===== config.mk =====
export PLATFORM = asap7
export DESIGN_NAME = phase_frequency_detector
export DESIGN_NICKNAME = d
export VERILOG_FILES = /design/src/rtl/phase_frequency_detector.sv
export SDC_FILE = /design/constraint.sdc
export NUM_CORES = 1
export LEC_CHECK = 0
export BUFFER_PORTS_ARGS = -buffer_cell BUFx3_ASAP7_75t_R
export CAP_MARGIN = 15
export CELL_PAD_IN_SITES_DETAIL_PLACEMENT = 1
export CELL_PAD_IN_SITES_GLOBAL_PLACEMENT = 1
export CORE_ASPECT_RATIO = 0.9
export CORE_UTILIZATION = 43
export CORNER = WC
export CTS_CLUSTER_SIZE = 30
export DETAILED_ROUTE_END_ITERATION = 8
export PLACE_DENSITY_LB_ADDON = 0.3
export SLEW_MARGIN = 10
export SYNTH_ARGS = -nofsm -noshare
export SYNTH_HDL_FRONTEND = slang
export SYNTH_SLANG_ARGS = --single-unit

===== constraint.sdc =====
# times in ps, capacitances in fF
create_clock -name clk -period 475 [get_ports clk]
set_input_delay 47.5 -clock clk [delete_from_list [all_inputs] [get_ports clk]]
set_output_delay 47.5 -clock clk [all_outputs]
set_load 1 [all_outputs]

===== src/rtl/phase_frequency_detector.sv =====
// Phase/frequency detector for the PLL feedback path.
// Rising zero crossings with hysteresis feed a three-state PFD. The PFD drives
// a saturating charge-pump integrator that produces the VCO control word, and a
// lock flag that tracks how narrow the residual phase-error pulses are.
//
// state  | meaning
// -------+-----------------------------------------------------------
// S_IDLE | no phase error outstanding, control voltage holds
// S_UP   | ref crossed first, waiting for vco; control voltage rises
// S_DOWN | vco crossed first, waiting for ref; control voltage falls
module phase_frequency_detector #(
  parameter int HYST       = 256,
  parameter int CP_GAIN    = 4,
  parameter int V_INIT     = 512,
  parameter int LOCK_WIDTH = 4,
  parameter int LOCK_COUNT = 8
) (
  input  logic               clk,
  input  logic               reset,
  input  logic signed [16:0] ref_signal_real,
  input  logic signed [16:0] vco_signal_real,
  output logic        [9:0]  control_voltage_real,
  output logic               up,
  output logic               down,
  output logic               lock
);

  typedef enum logic [1:0] {S_IDLE, S_UP, S_DOWN} pfd_state_t;

  localparam logic signed [16:0] HYST_POS     = 17'(HYST);
  localparam logic signed [16:0] HYST_NEG     = -HYST_POS;
  localparam logic        [10:0] CP_STEP      = 11'(CP_GAIN);
  localparam logic        [9:0]  V_RESET      = 10'(V_INIT);
  localparam logic        [7:0]  NARROW_LIMIT = 8'(LOCK_WIDTH);
  localparam logic        [3:0]  LOCK_TARGET  = 4'(LOCK_COUNT);
  localparam logic        [10:0] V_MAX        = 11'd1023;

  pfd_state_t  state;
  logic        ref_armed;
  logic        vco_armed;
  logic        ref_edge;
  logic        vco_edge;
  logic        ref_fire;
  logic        vco_fire;
  logic [7:0]  width;
  logic [7:0]  width_inc;
  logic [3:0]  narrow_cnt;
  logic [3:0]  narrow_inc;
  logic        pulse_start;
  logic        pulse_end;
  logic        pulse_narrow;
  logic [10:0] v_wide;
  logic [10:0] v_sum;

  // A crossing fires only from the armed condition, so each arming yields one edge
  assign ref_fire = ref_armed && (ref_signal_real >= HYST_POS);
  assign vco_fire = vco_armed && (vco_signal_real >= HYST_POS);

  // Hysteretic rising-crossing detectors for both channels
  always_ff @(posedge clk or negedge reset) begin
    if (!reset) begin
      ref_armed <= 1'b0;
      vco_armed <= 1'b0;
      ref_edge  <= 1'b0;
      vco_edge  <= 1'b0;
    end else begin
      ref_edge <= ref_fire;
      vco_edge <= vco_fire;
      if (ref_signal_real <= HYST_NEG) begin
        ref_armed <= 1'b1;
      end else if (ref_fire) begin
        ref_armed <= 1'b0;
      end
      if (vco_signal_real <= HYST_NEG) begin
        vco_armed <= 1'b1;
      end else if (vco_fire) begin
        vco_armed <= 1'b0;
      end
    end
  end

  // Three-state PFD with registered up/down outputs
  always_ff @(posedge clk or negedge reset) begin
    if (!reset) begin
      state <= S_IDLE;
      up    <= 1'b0;
      down  <= 1'b0;
    end else begin
      case (state)
        S_IDLE: begin
          if (ref_edge && !vco_edge) begin
            state <= S_UP;
            up    <= 1'b1;
          end else if (vco_edge && !ref_edge) begin
            state <= S_DOWN;
            down  <= 1'b1;
          end
        end
        S_UP: begin
          if (vco_edge) begin
            state <= S_IDLE;
            up    <= 1'b0;
          end
        end
        S_DOWN: begin
          if (ref_edge) begin
            state <= S_IDLE;
            down  <= 1'b0;
          end
        end
        default: begin
          state <= S_IDLE;
          up    <= 1'b0;
          down  <= 1'b0;
        end
      endcase
    end
  end

  // 11-bit headroom lets the clamp see the overflow before it wraps
  assign v_wide = {1'b0, control_voltage_real};
  assign v_sum  = v_wide + CP_STEP;

  // Saturating charge-pump integrator driven by the current PFD state
  always_ff @(posedge clk or negedge reset) begin
    if (!reset) begin
      control_voltage_real <= V_RESET;
    end else begin
      if (state == S_UP) begin
        control_voltage_real <= (v_sum > V_MAX) ? 10'd1023 : v_sum[9:0];
      end else if (state == S_DOWN) begin
        control_voltage_real <= (v_wide < CP_STEP) ? 10'd0 : 10'(v_wide - CP_STEP);
      end
    end
  end

  // The width seen at exit includes the exit cycle itself, so it equals the pulse length
  assign pulse_start  = (state == S_IDLE) && (ref_edge ^ vco_edge);
  assign pulse_end    = ((state == S_UP) && vco_edge) || ((state == S_DOWN) && ref_edge);
  assign width_inc    = (width == 8'hFF) ? width : width + 8'd1;
  assign narrow_inc   = (narrow_cnt == 4'hF) ? narrow_cnt : narrow_cnt + 4'd1;
  assign pulse_narrow = (width_inc <= NARROW_LIMIT);

  // Pulse-width measurement and narrow-pulse lock qualification
  always_ff @(posedge clk or negedge reset) begin
    if (!reset) begin
      width      <= 8'd0;
      narrow_cnt <= 4'd0;
      lock       <= 1'b0;
    end else begin
      if (pulse_start) begin
        width <= 8'd0;
      end else if (state != S_IDLE) begin
        width <= width_inc;
      end
      if (pulse_end) begin
        if (pulse_narrow) begin
          narrow_cnt <= narrow_inc;
          lock       <= (narrow_inc >= LOCK_TARGET);
        end else begin
          narrow_cnt <= 4'd0;
          lock       <= 1'b0;
        end
      end
    end
  end

endmodule


# After elaboration in Yosys (flattened, before gate mapping)
# Cells that the tools add are included.
[op_classes]
addsub = 4
magnitude_cmp = 8
eq_ne = 10
mux = 26
bitwise_logic = 3
n_reduce_logical = 19
[op_table]
columns = ["op", "count"]
rows = [
  ["$mux W10", 4],
  ["$ge A17 B10 Y1 const B", 2],
  ["$le A17 B9 Y1 const B", 2],
  ["$mux W8", 3],
  ["$add A10 B3 Y11 const B", 1],
  ["$gt A11 B10 Y1 const B", 1],
  ["$lt A10 B3 Y1 const B", 1],
  ["$mux W1", 10],
  ["$ne A2 B2 Y1 const B", 5],
  ["$reduce_bool A2 Y1", 5],
  ["$sub A10 B3 Y10 const B", 1],
  ["$add A8 B1 Y8 const B", 1],
  ["$eq A8 B8 Y1 const B", 1],
  ["$le A8 B3 Y1 const B", 1],
  ["$mux W2", 4],
  ["$mux W4", 2],
  ["$logic_and A1 B1 Y1", 7],
  ["$pmux W1 S3", 2],
  ["$pmux W2 S3", 1],
  ["$reduce_and A3 Y1", 2],
  ["$add A4 B1 Y4 const B", 1],
  ["$eq A4 B4 Y1 const B", 1],
  ["$ge A4 B4 Y1 const B", 1],
  ["$reduce_and A4 Y1", 1],
  ["8 further kinds", 10],
]
[totals]
ff_bits = 31
in_bits = 36

# Longest topological paths before layout
# Gate-level depths: netlist of the first run.
[logic_depth]
ltp_word = 5
depth_mapped = 8
ltp_nobuf = 5

# Worst setup path before layout of the first run
# OpenSTA, ideal clock, no wires.
[synth_path]
path_type = "register -> register"
from = "register control_voltage_real[4]"
to = "register control_voltage_real[6]"
setup_time_ps = 33.0
arrival_time_ps = 415.8
setup_slack_ps = 26.2
path_stages_with_launch = 9
cell_sequence = "DFFASRHQNx1 -> BUFx6f -> OR3x1 -> OR5x1 -> OR3x1 -> BUFx6f -> NAND3x1 -> AO32x1 -> BUFx3"
[synth_via]
elab_chain_len = 4
word_cells_on_any_way = 8
classes_between = "2 x add/sub; 2 x order compare; 4 x mux"
[synth_lines]
columns = ["element", "line", "source"]
rows = [
  ["from (decl)", "22", "output logic [9:0] control_voltage_real,"],
  ["from (signal assigned)", "130", "control_voltage_real <= (v_sum > V_MAX) ? 10'd1023 : v_sum[9:0];"],
  ["from (signal assigned)", "132", "control_voltage_real <= (v_wide < CP_STEP) ? 10'd0 : 10'(v_wide - CP_STEP);"],
  ["$add A10 B3 Y11, or another cell as far along", "122", "assign v_sum = v_wide + CP_STEP;"],
  ["$gt A11 B10 Y1 / $mux W10 (equally long branches)", "130, 132", ""],
  ["$mux W10 (on tied branches)", "130, 131", ""],
  ["$mux W10 (*)", "129", "if (state == S_UP) begin"],
]
# Every way passes the cells marked *; elsewhere a longest branch is shown, timed or not. The select of a mux whose other input is x is not followed.
# A chain may end at the register's enable or synchronous reset.

# Worst setup path after layout of the first run
[layout_path]
from = "register state[1]"
to = "register control_voltage_real[2]"
[layout_via]
elab_chain_len = 2
word_cells_on_any_way = 4
classes_between = "2 x eq/ne; 1 x mux; 1 x reduce/logical"
[layout_lines]
columns = ["element", "line", "source"]
rows = [
  ["from (decl)", "38", "pfd_state_t state;"],
  ["from (signal assigned)", "85", "state <= S_IDLE;"],
  ["from (signal assigned)", "92", "state <= S_UP;"],
  ["from (signal assigned)", "95", "state <= S_DOWN;"],
  ["$eq A2 B1 Y1 / $eq A2 B2 Y1 (equally long branches)", "129, 131", ""],
  ["$mux W10 / $reduce_bool A2 Y1 (equally long branches)", "n/a", ""],
]
# Parallel ways exist; a longest one is shown, timed or not.

==> flow_summary.ini, run 1 <==
[die]
die_w_um = 10.58
io_pins = 49
core.rowCount = 28
floorplan.initialDensity = 0.4421
fp.coreArea_um2 = 64.50
chipHeight_um = 9.726
fp.dieArea_um2 = 102.9

[route]
overall_routed_net_length_um = 596
dr.first_iter.drc_count = 57
detail_route.drc_violations = 0
route.detailed.wl_per_inst_um = 1.684
detailedRoute.firstPassIterationCount = 3
detailed_route_via_count = 2335
detail-route-antenna-nets = 0
detail_route.vias_per_cell = 6.596

[clock_tree]
cts_clk_pin_slew_worst_paths_ps = 47
post_cts.repair.setup_buffers = 0
cts.repair.resized = 0
ctsLongestPathBuffers = 2
tritoncts = done
clock_tree.root_cell = BUFx2_ASAP7_75t_R
cts-hold-fix-buffers = 1
cts.htree.levels = 2
worst_skew_pair.late_latency_ps = 75
cts_buffers = 5
cts.sinks = 29

[grt]
global_route_wire_length_before_repair_um = 1020
grt_max_degree = 30
gr-total-overflow = 0
grt.total_usage = 0.07549
number_of_global_route_vias_before_repair = 2277

[logic_synthesis]
mappedNetlistArea_um2 = 28.52
postSynthRegisterBits = 29
synthTopCellsByCount = DFFASRHQNx1_ASAP7_75t_R, INVx1_ASAP7_75t_R, OR3x1_ASAP7_75t_R
synth_largest_area_cell = DFFASRHQNx1_ASAP7_75t_R
async_sr_flop_fraction = 1.000
synth_cell_types = 31
ys.warnings.count = 1
synth.yosys.seq_area_share = 0.3855
yosysTopAreaCellShare = 0.3855
ys.flop_type = DFFASRHQNx1_ASAP7_75t_R
post_synth_main_area_contributors = DFFASRHQNx1_ASAP7_75t_R, OR3x1_ASAP7_75t_R, OR4x1_ASAP7_75t_R
syn_inst = 217
avg_synthesized_cell_area_um2 = 0.1314

[final_layout]
ff_latch_area_um2 = 10.99
nFillCells = 487
multi_input_area_um2 = 14.73
area.growth.synth_to_final_pct = 25.51
final_layout_size_suffix_gt1_frac = 0.3221
final_cell_count_no_fill = 354
insertedDiodeCount = 0
final_nets = 333

[sta]
max_slew_margin = 0.5453
rsz0062_at_grt = false
max_freq_mhz = 2333
clock-skew-final_ps = 7.551
period_minus_slack_ps = 428.6
timing.final.setup_violations = 0
finalHoldViolCount = 0
tns_ps = 0
worst-slew-pin-transition_ps = 145.5
pins_over_their_slew_limit = 0
layout_worst_path_cycle_share = 0.9024

[placed_design]
gp_congestion = 0.5218
place.port_buffers = 48
cell_total_after_placement = 345
place.detailed.hpwl_um = 470.6

[critical_path]
reg2reg_setup_slack_ps = 46
cp-start-kind = flop
crit_path_arrival_time_ps = 471
worst_setup_path_end_kind = flop
cp_data_required_time_ps = 517
path_class = reg -> reg
r2r-end = control_voltage_real[2]$_DFFE_PN0P_
path_max_fanout = 9
worst_r2r_path_depth = 7
reg2reg_from = state[1]$_DFFE_PN0P_

[power_and_ir_drop]
clockPowerShare = 0.155
power.share.combinational = 0.512
power_switching_uw = 97.88
power_per_cell_area_nw_per_um2 = 6562
max-vdd-ir-drop_mv = 1.742
seqPwrFrac = 0.333
leakage_uw = 0.3738
p_sw_frac = 0.4167
power.internal_uw = 136.6

[outcome]
run_status = finished, final reports clean

[job]
max-cap-violations = 0

[worst_hold_path]
worstHoldPathType = in -> async
[flip-flops by register name, indices dropped and copies added (netlist names)]
signal	flops
down	1
vco_armed	1
narrow_cnt	3
vco_edge	1
ref_armed	1
up	1
control_voltage_real	9
ref_edge	1
state	2
width	8
lock	1
[cells by family (layout without fill, tap and decap cells)]
family / count (synthesis) / count (layout) / synth area share
buffers and inverters: 46 / 99 / 0.09663
other: 1 / 29 / 0.001534
AO/OA/AOI/OAI: 62 / 62 / 0.2531
AND/OR/NAND/NOR: 78 / 78 / 0.2572
XOR/XNOR: 1 / 1 / 0.006135
flip-flops: 29 / 29 / 0.3855
[placed cells by master, fill, tap and decap left out, drive strengths merged]
| master | count |
|---|---|
| AND2 | 8 |
| AND3 | 6 |
| AND4 | 6 |
| AND5 | 2 |
| AO21 | 10 |
| AO22 | 1 |
| AO221 | 1 |
| AO32 | 4 |
| AOI21 | 10 |
| AOI211 | 1 |
| AOI22 | 5 |
| BUF | 69 |
| DFFASRHQN | 29 |
| INV | 30 |
| NAND2 | 12 |
| NAND3 | 1 |
| NOR2 | 7 |
| OA21 | 8 |
| OA211 | 6 |
| OA22 | 2 |
| OAI21 | 11 |
| OAI22 | 3 |
| OR2 | 2 |
| OR3 | 17 |
| OR4 | 14 |
| OR5 | 3 |
| TIEHI | 29 |
| XNOR2 | 1 |
[power groups by stage]
stage | Sequential [uW] | Clock [uW] | Combinational (uW)
after floorplan | 77.7 | 0 | 98.3
after global placement | 79.6 | 0 | 119
after detailed placement | 79.8 | 0 | 121
after CTS | 78.5 | 36.7 | 121
after global routing | 79.7 | 38.7 | 128
final | 78.2 | 36.3 | 120
[routing by layer]
metal	up-vias	share of wire	wire, um	track usage
M1	902	-	-	-
M2	1280	0.38	227	0.1652
M3	115	0.46	274	0.1401
M4	38	0.11	65	0.03767
M5	0	0.047	28	0.02802
M6	0	0	0	0
M7	-	0	0	0
[worst max-delay path by stage]
stage / slack, ps / end / from
floorplan: 26 / control_voltage_real[6]$_DFFE_PN0P_ / control_voltage_real[4]$_DFFE_PN0P_
finish: 46 / control_voltage_real[2]$_DFFE_PN0P_ / state[1]$_DFFE_PN0P_
global placement: 57 / control_voltage_real[6]$_DFFE_PN0P_ / control_voltage_real[4]$_DFFE_PN0P_
global route: 30 / control_voltage_real[2]$_DFFE_PN0P_ / state[1]$_DFFE_PN0P_
CTS: 45 / control_voltage_real[2]$_DFFE_PN0P_ / state[1]$_DFFE_PN0P_
detailed placement: 53 / control_voltage_real[5]$_DFFE_PN0P_ / control_voltage_real[3]$_DFFE_PN0P_
[stage by stage]
step / total power (uW) / hold WS, ps / instance area [um2] / worst slack [ps] / util
CTS: 236.1 / 3.207 / 35.79 / 45.38 / 0.5549
global route: 246.4 / 2.972 / 35.79 / 30.15 / 0.5549
finish: 234.9 / 4.024 / 35.79 / 46.38 / 0.5549
floorplan: 176.0 / 4.658 / 29.74 / 26.22 / -
global placement: 198.9 / 75.44 / 35.04 / 56.73 / 0.5432
detailed placement: 200.4 / 75.20 / 35.04 / 52.62 / 0.5432
[final cells by class]
| type | instances | area share |
|---|---|---|
| well taps | 56 | 0.04562 |
| repair buffers | 62 | 0.1458 |
| clock buffers | 7 | 0.01711 |
| multi-input cells | 141 | 0.4114 |
| clock inverters | 1 | 0.002037 |
| flip-flops and latches | 29 | 0.3071 |
| inverters | 29 | 0.03544 |
| tie cells | 29 | 0.03544 |
[critical path, stage by stage, from the launching register on]
cell	delay [ps]
DFFASRHQNx1_ASAP7_75t_R	125
INVx1_ASAP7_75t_R	31
BUFx2_ASAP7_75t_R	56
NAND2x1_ASAP7_75t_R	28
BUFx2_ASAP7_75t_R	50
OA211x2_ASAP7_75t_R	52
AO21x1_ASAP7_75t_R	37
NAND2x1_ASAP7_75t_R	16
No activity file was read; power rests on OpenSTA's default activity.
==> inputs of run 2 (changes only) <==
--- a/config.mk
+++ b/config.mk
@@ -5,12 +5,13 @@
 export SDC_FILE = /design/constraint.sdc
 export NUM_CORES = 1
 export LEC_CHECK = 0
+export ABC_AREA = 1
 export BUFFER_PORTS_ARGS = -buffer_cell BUFx3_ASAP7_75t_R
 export CAP_MARGIN = 15
 export CELL_PAD_IN_SITES_DETAIL_PLACEMENT = 1
 export CELL_PAD_IN_SITES_GLOBAL_PLACEMENT = 1
 export CORE_ASPECT_RATIO = 0.9
-export CORE_UTILIZATION = 43
+export CORE_UTILIZATION = 44
 export CORNER = WC
 export CTS_CLUSTER_SIZE = 30
 export DETAILED_ROUTE_END_ITERATION = 8
==> flow_summary.ini, run 2 <==
[final_layout]
reg_top3 = control_voltage_real: 9 flops, width: 8 flops, narrow_cnt: 3 flops
final_common_cell = BUFx3_ASAP7_75t_R
design_area_um2 = 38.36
area.growth.synth_to_final_pct = 24.34
flip_flop_count_of_the_largest_register_all_copies_and_words_added = 9
most-common-layout-cells = BUFx3_ASAP7_75t_R, DFFASRHQNx1_ASAP7_75t_R, TIEHIx1_ASAP7_75t_R
regMostFlops = control_voltage_real
final_layout_size_suffix_gt1_frac = 0.3528
final_nets = 344
insertedDiodeCount = 0

[power_and_ir_drop]
max-vdd-ir-drop_mv = 1.429
leakage_uw = 0.3904
power_per_cell_area_nw_per_um2 = 6588

[clock_tree]
cts-hold-fix-buffers = 3
worst_skew_pair.late_latency_ps = 74
clock_tree.root_cell = BUFx2_ASAP7_75t_R
ctsLongestPathBuffers = 2
tritoncts = done
cts_buffers = 5
cts.repair.resized = 0
cts_clk_pin_slew_worst_paths_ps = 44
post_cts.repair.setup_buffers = 0
cts.sinks = 29
cts.htree.levels = 2

[sta]
max_freq_mhz = 2419
pins_over_their_slew_limit = 0
rsz0062_at_grt = false
finalHoldViolCount = 0
clock-skew-final_ps = 6.581
period_minus_slack_ps = 413.4
max_slew_margin = 0.5887
layout_worst_path_cycle_share = 0.8702
tns_ps = 0
worst-slew-pin-transition_ps = 131.6
timing.final.setup_violations = 0
layout_setup_ws_ps = 61.64

[logic_synthesis]
avg_synthesized_cell_area_um2 = 0.1359
synth_largest_area_cell = DFFASRHQNx1_ASAP7_75t_R
mappedNetlistArea_um2 = 30.85
synth_cell_types = 36
postSynthRegisterBits = 29
synthTopCellsByCount = DFFASRHQNx1_ASAP7_75t_R, INVx1_ASAP7_75t_R, NAND2x1_ASAP7_75t_R, NOR2x1_ASAP7_75t_R, OAI21x1_ASAP7_75t_R
syn_inst = 227
async_sr_flop_fraction = 1.000
yosysTopAreaCellShare = 0.3563
synth.yosys.seq_area_share = 0.3563
ys.flop_type = DFFASRHQNx1_ASAP7_75t_R
post_synth_main_area_contributors = DFFASRHQNx1_ASAP7_75t_R, NAND2x1_ASAP7_75t_R, NOR2x1_ASAP7_75t_R
synthMostInstantiatedCell = DFFASRHQNx1_ASAP7_75t_R
ys.warnings.count = 1

[critical_path]
crit_path_arrival_time_ps = 461
worst_setup_path_end_kind = flop
cp_data_required_time_ps = 523
path_max_fanout = 8
reg2reg_setup_slack_ps = 62
worst_r2r_path_depth = 7
cp-start-kind = flop
path_class = reg -> reg

[grt]
number_of_global_route_vias_before_repair = 2280
gr-total-overflow = 0
grt_max_degree = 30
grt.total_usage = 0.07568
global_route_wire_length_before_repair_um = 1040

[route]
route.detailed.wl_per_inst_um = 1.657
detailed_route_via_count = 2219
detail_route.drc_violations = 0
overall_routed_net_length_um = 608
detail-route-antenna-nets = 0
detail_route.vias_per_cell = 6.046
dr.first_iter.drc_count = 37
detailedRoute.firstPassIterationCount = 4

[die]
floorplan.initialDensity = 0.4504
core.rowCount = 29
die_w_um = 10.83
io_pins = 49
fp.coreArea_um2 = 68.50
chipHeight_um = 9.943
fp.dieArea_um2 = 107.6

[placed_design]
gp_congestion = 0.5394
dpl-instance-area_um2 = 37.46
place.detailed.hpwl_um = 511.7
dp_worst_setup_slack_ps = 66.52
place.port_buffers = 48

[job]
max-cap-violations = 0

[worst_hold_path]
worstHoldPathType = in -> async

[outcome]
run_status = finished, final reports clean
run 2: through the flow:
step	instances	total power, uW	hold WS, ps	utilization
4_1_cts	367	254.7	4.761	0.5600
6_report	367	252.7	2.705	0.5600
3_5_place_dp	356	219.2	74.25	0.5468
3_3_place_gp	356	216.7	73.57	0.5468
5_1_grt	367	264.0	2.846	0.5600
2_1_floorplan	255	189.7	4.658	-
run 2: kinds of logic after synthesis:
family          after synthesis  share of synthesized area
xor+xnor                      3                    0.01560
compound gates               56                     0.2108
buf+inv                      43                    0.07845
simple gates                 95                     0.3374
other cells                   1                   0.001418
flops                        29                     0.3563
run 2: path summary, 6_finish.rpt:
| kind | to | start |
|---|---|---|
| setup / recovery | control_voltage_real[6]$_DFFE_PN0P_ | state[0]$_DFFE_PN0P_ |
| hold / removal | lock$_DFFE_PN0P_ | reset |
| setup reg to reg | control_voltage_real[6]$_DFFE_PN0P_ | state[0]$_DFFE_PN0P_ |
| hold reg to reg | width[2]$_DFFE_PN0P_ | width[2]$_DFFE_PN0P_ |
| max in group asynchronous | control_voltage_real[9]$_DFFE_PN1P_ | reset |
| min in group clk | vco_armed$_DFFE_PN0P_ | vco_signal_real[16] |
run 2: layout make-up:
| type | count | area (um2) |
|---|---|---|
| flip-flops and latches | 29 | 10.99 |
| fillers | 515 | 30.14 |
| repair buffers | 53 | 4.564 |
| multi-input cells | 154 | 17.39 |
| well taps | 58 | 1.691 |
| clock inverters | 1 | 0.07290 |
| inverters | 36 | 1.764 |
| tie cells | 29 | 1.268 |
| clock buffers | 7 | 0.6124 |
run 2: worst max-delay path, cell delays in order, from the launching register on:
cell,delay (ps)
DFFASRHQNx1_ASAP7_75t_R,138
INVx2_ASAP7_75t_R,30
NOR2x2_ASAP7_75t_R,39
INVx1_ASAP7_75t_R,57
AO21x1_ASAP7_75t_R,39
AND3x1_ASAP7_75t_R,40
NOR2x1_ASAP7_75t_R,26
NAND2x2_ASAP7_75t_R,17
run 2: report_power, final:
part / switching [uW] / internal [uW]
logic: 72.3 / 59.7
clock network: 19.4 / 16.2
registers: 19.4 / 65.4
run 2: layer usage:
| layer | vias up | global-route usage | wire length (um) |
|---|---|---|---|
| M5 | 0 | 0.02385 | 22 |
| M1 | 887 | - | - |
| M6 | 0 | 0 | 0 |
| M3 | 106 | 0.1520 | 298 |
| M4 | 21 | 0.03733 | 63 |
| M2 | 1205 | 0.1569 | 224 |
| M7 | - | 0 | 0 |
==> inputs of run 3 (changes only) <==
--- a/config.mk
+++ b/config.mk
@@ -11,7 +11,7 @@
 export CELL_PAD_IN_SITES_DETAIL_PLACEMENT = 1
 export CELL_PAD_IN_SITES_GLOBAL_PLACEMENT = 1
 export CORE_ASPECT_RATIO = 0.9
-export CORE_UTILIZATION = 44
+export CORE_UTILIZATION = 47
 export CORNER = WC
 export CTS_CLUSTER_SIZE = 30
 export DETAILED_ROUTE_END_ITERATION = 8
==> constraint.sdc (replaced) <==
# times in ps, capacitances in fF
create_clock -name clk -period 520 [get_ports clk]
set_input_delay 52 -clock clk [delete_from_list [all_inputs] [get_ports clk]]
set_output_delay 52 -clock clk [all_outputs]
set_load 1 [all_outputs]
==> flow_summary.ini, run 3 (synthesis results as in run 2) <==
[final_layout]
nFillCells = 494
flip_flop_count_of_the_largest_register_all_copies_and_words_added = 9
reg_top3 = control_voltage_real: 9 flops, width: 8 flops, narrow_cnt: 3 flops
area.growth.synth_to_final_pct = 23.68
most-common-layout-cells = BUFx3_ASAP7_75t_R, DFFASRHQNx1_ASAP7_75t_R, TIEHIx1_ASAP7_75t_R
final_nets = 342
end_of_flow_core_utilization = 0.5953
regMostFlops = control_voltage_real
final_layout_size_suffix_gt1_frac = 0.3485
final_common_cell = BUFx3_ASAP7_75t_R
insertedDiodeCount = 0

[critical_path]
cp_data_required_time_ps = 568
r2r-end = control_voltage_real[5]$_DFFE_PN0P_
reg2reg_from = control_voltage_real[3]$_DFFE_PN0P_
path_class = reg -> reg
worst_r2r_path_depth = 7
reg2reg_setup_slack_ps = 97
startpoint = control_voltage_real[3]$_DFFE_PN0P_
cp-start-kind = flop
crit_path_arrival_time_ps = 471
setup.worst_path.end = control_voltage_real[5]$_DFFE_PN0P_
worst_setup_path_end_kind = flop
path_max_fanout = 5

[clock_tree]
clock_tree.root_cell = BUFx2_ASAP7_75t_R
ctsLongestPathBuffers = 2
post_cts.repair.setup_buffers = 0
cts.htree.levels = 2
cts.sinks = 29
worst_skew_pair.late_latency_ps = 76
tritoncts = done
cts_clk_pin_slew_worst_paths_ps = 47
cts_buffers = 5

[die]
die_w_um = 10.54
fp.dieArea_um2 = 102.1
core.rowCount = 28
chipHeight_um = 9.686
floorplan.initialDensity = 0.4813
io_pins = 49
fp.coreArea_um2 = 64.09

[sta]
period_minus_slack_ps = 423.0
rsz0062_at_grt = false
tns_ps = 0
max_slew_margin = 0.4973
worst_hold_slack_ps = 1.846
worst-slew-pin-transition_ps = 160.9
timing.final.setup_violations = 0
layout_setup_ws_ps = 96.98
max_freq_mhz = 2364
pins_over_their_slew_limit = 0
layout_worst_path_cycle_share = 0.8135
clock-skew-final_ps = 7.809
finalHoldViolCount = 0

[job]
max-cap-violations = 0

[route]
overall_routed_net_length_um = 610
detail_route.drc_violations = 0
detailed_route_via_count = 2250
dr.first_iter.drc_count = 61
route.detailed.wl_per_inst_um = 1.680
detailedRoute.firstPassIterationCount = 2
detail-route-antenna-nets = 0
detail_route.vias_per_cell = 6.198

[power_and_ir_drop]
seqPwrFrac = 0.332
power.share.combinational = 0.524
clockPowerShare = 0.143
max-vdd-ir-drop_mv = 1.603
power_switching_uw = 102.6
power_per_cell_area_nw_per_um2 = 6080
p_sw_frac = 0.4422
leakage_uw = 0.3873
power.internal_uw = 129.0

[outcome]
run_status = finished, final reports clean

[grt]
number_of_global_route_vias_before_repair = 2227
grt_max_degree = 30
grt.total_usage = 0.07944
gr-total-overflow = 0
global_route_wire_length_before_repair_um = 1022

[placed_design]
gp_congestion = 0.5449
dp_worst_setup_slack_ps = 104.3
place.detailed.hpwl_um = 496.2
place.port_buffers = 48

[worst_hold_path]
worstHoldPathType = in -> async
-- run 3: power by group through the flow --
stage	registers [uW]	logic (uW)	clock network (uW)
final	77.1	122	33.2
after CTS	77.2	122	33.7
after global routing	78.2	128	35.5
after detailed placement	78.5	121	0
after floorplan	76.6	96.7	0
after global placement	78.1	120	0
-- run 3: per-stage QoR --
stage                     instance area [um2]  cells  power (uW)
after floorplan                         32.08    255       173.3
after global placement                  37.25    352       198.5
after detailed placement                37.25    352       199.9
after CTS                               38.16    363       233.1
after global routing                    38.16    363       242.0
final                                   38.16    363       232.0
-- run 3: routing by layer --
layer	vias to the layer above	global-route usage	wire length, um
M1	883	-	-
M2	1234	0.1751	239
M3	108	0.1518	297
M4	25	0.03212	51
M5	0	0.02969	21
M6	0	0	0
M7	-	0	0
-- run 3: worst min path at each step --
stage / endpoint / slack [ps]
floorplan: control_voltage_real[9]$_DFFE_PN1P_ / 9
global placement: vco_armed$_DFFE_PN0P_ / 79
detailed placement: vco_armed$_DFFE_PN0P_ / 80
CTS: narrow_cnt[2]$_DFFE_PN0P_ / 7
global route: width[3]$_DFFE_PN0P_ / 2
finish: narrow_cnt[2]$_DFFE_PN0P_ / 2
-- run 3: cell type report --
class,instances,area [um2],share of cell area
timing repair buffer,51,4.418,0.1158
tap,56,1.633,0.04280
tie,29,1.268,0.03324
sequential,29,10.99,0.2881
clock inverter,1,0.07290,0.001911
multi-input combinational,154,17.39,0.4559
inverter,36,1.764,0.04624
clock buffer,7,0.6124,0.01605
-- run 3: repair_timing --
| item | 4_1_cts | 5_1_grt |
|---|---|---|
| setup endpoints to repair | 0 | 0 |
| hold buffers | 3 | 0 |
| endpoints found under the hold margin | 30 | 0 |
| gates resized for setup | 0 | 0 |
-- run 3: worst max-delay path, stage by stage, from the launching register on --
cell                     delay [ps]
DFFASRHQNx1_ASAP7_75t_R         127
NAND2x2_ASAP7_75t_R              45
NOR3x2_ASAP7_75t_R               38
NAND3x2_ASAP7_75t_R              36
NOR2x2_ASAP7_75t_R               44
NAND2x2_ASAP7_75t_R              45
NAND3x1_ASAP7_75t_R              27
NAND2x1_ASAP7_75t_R              30
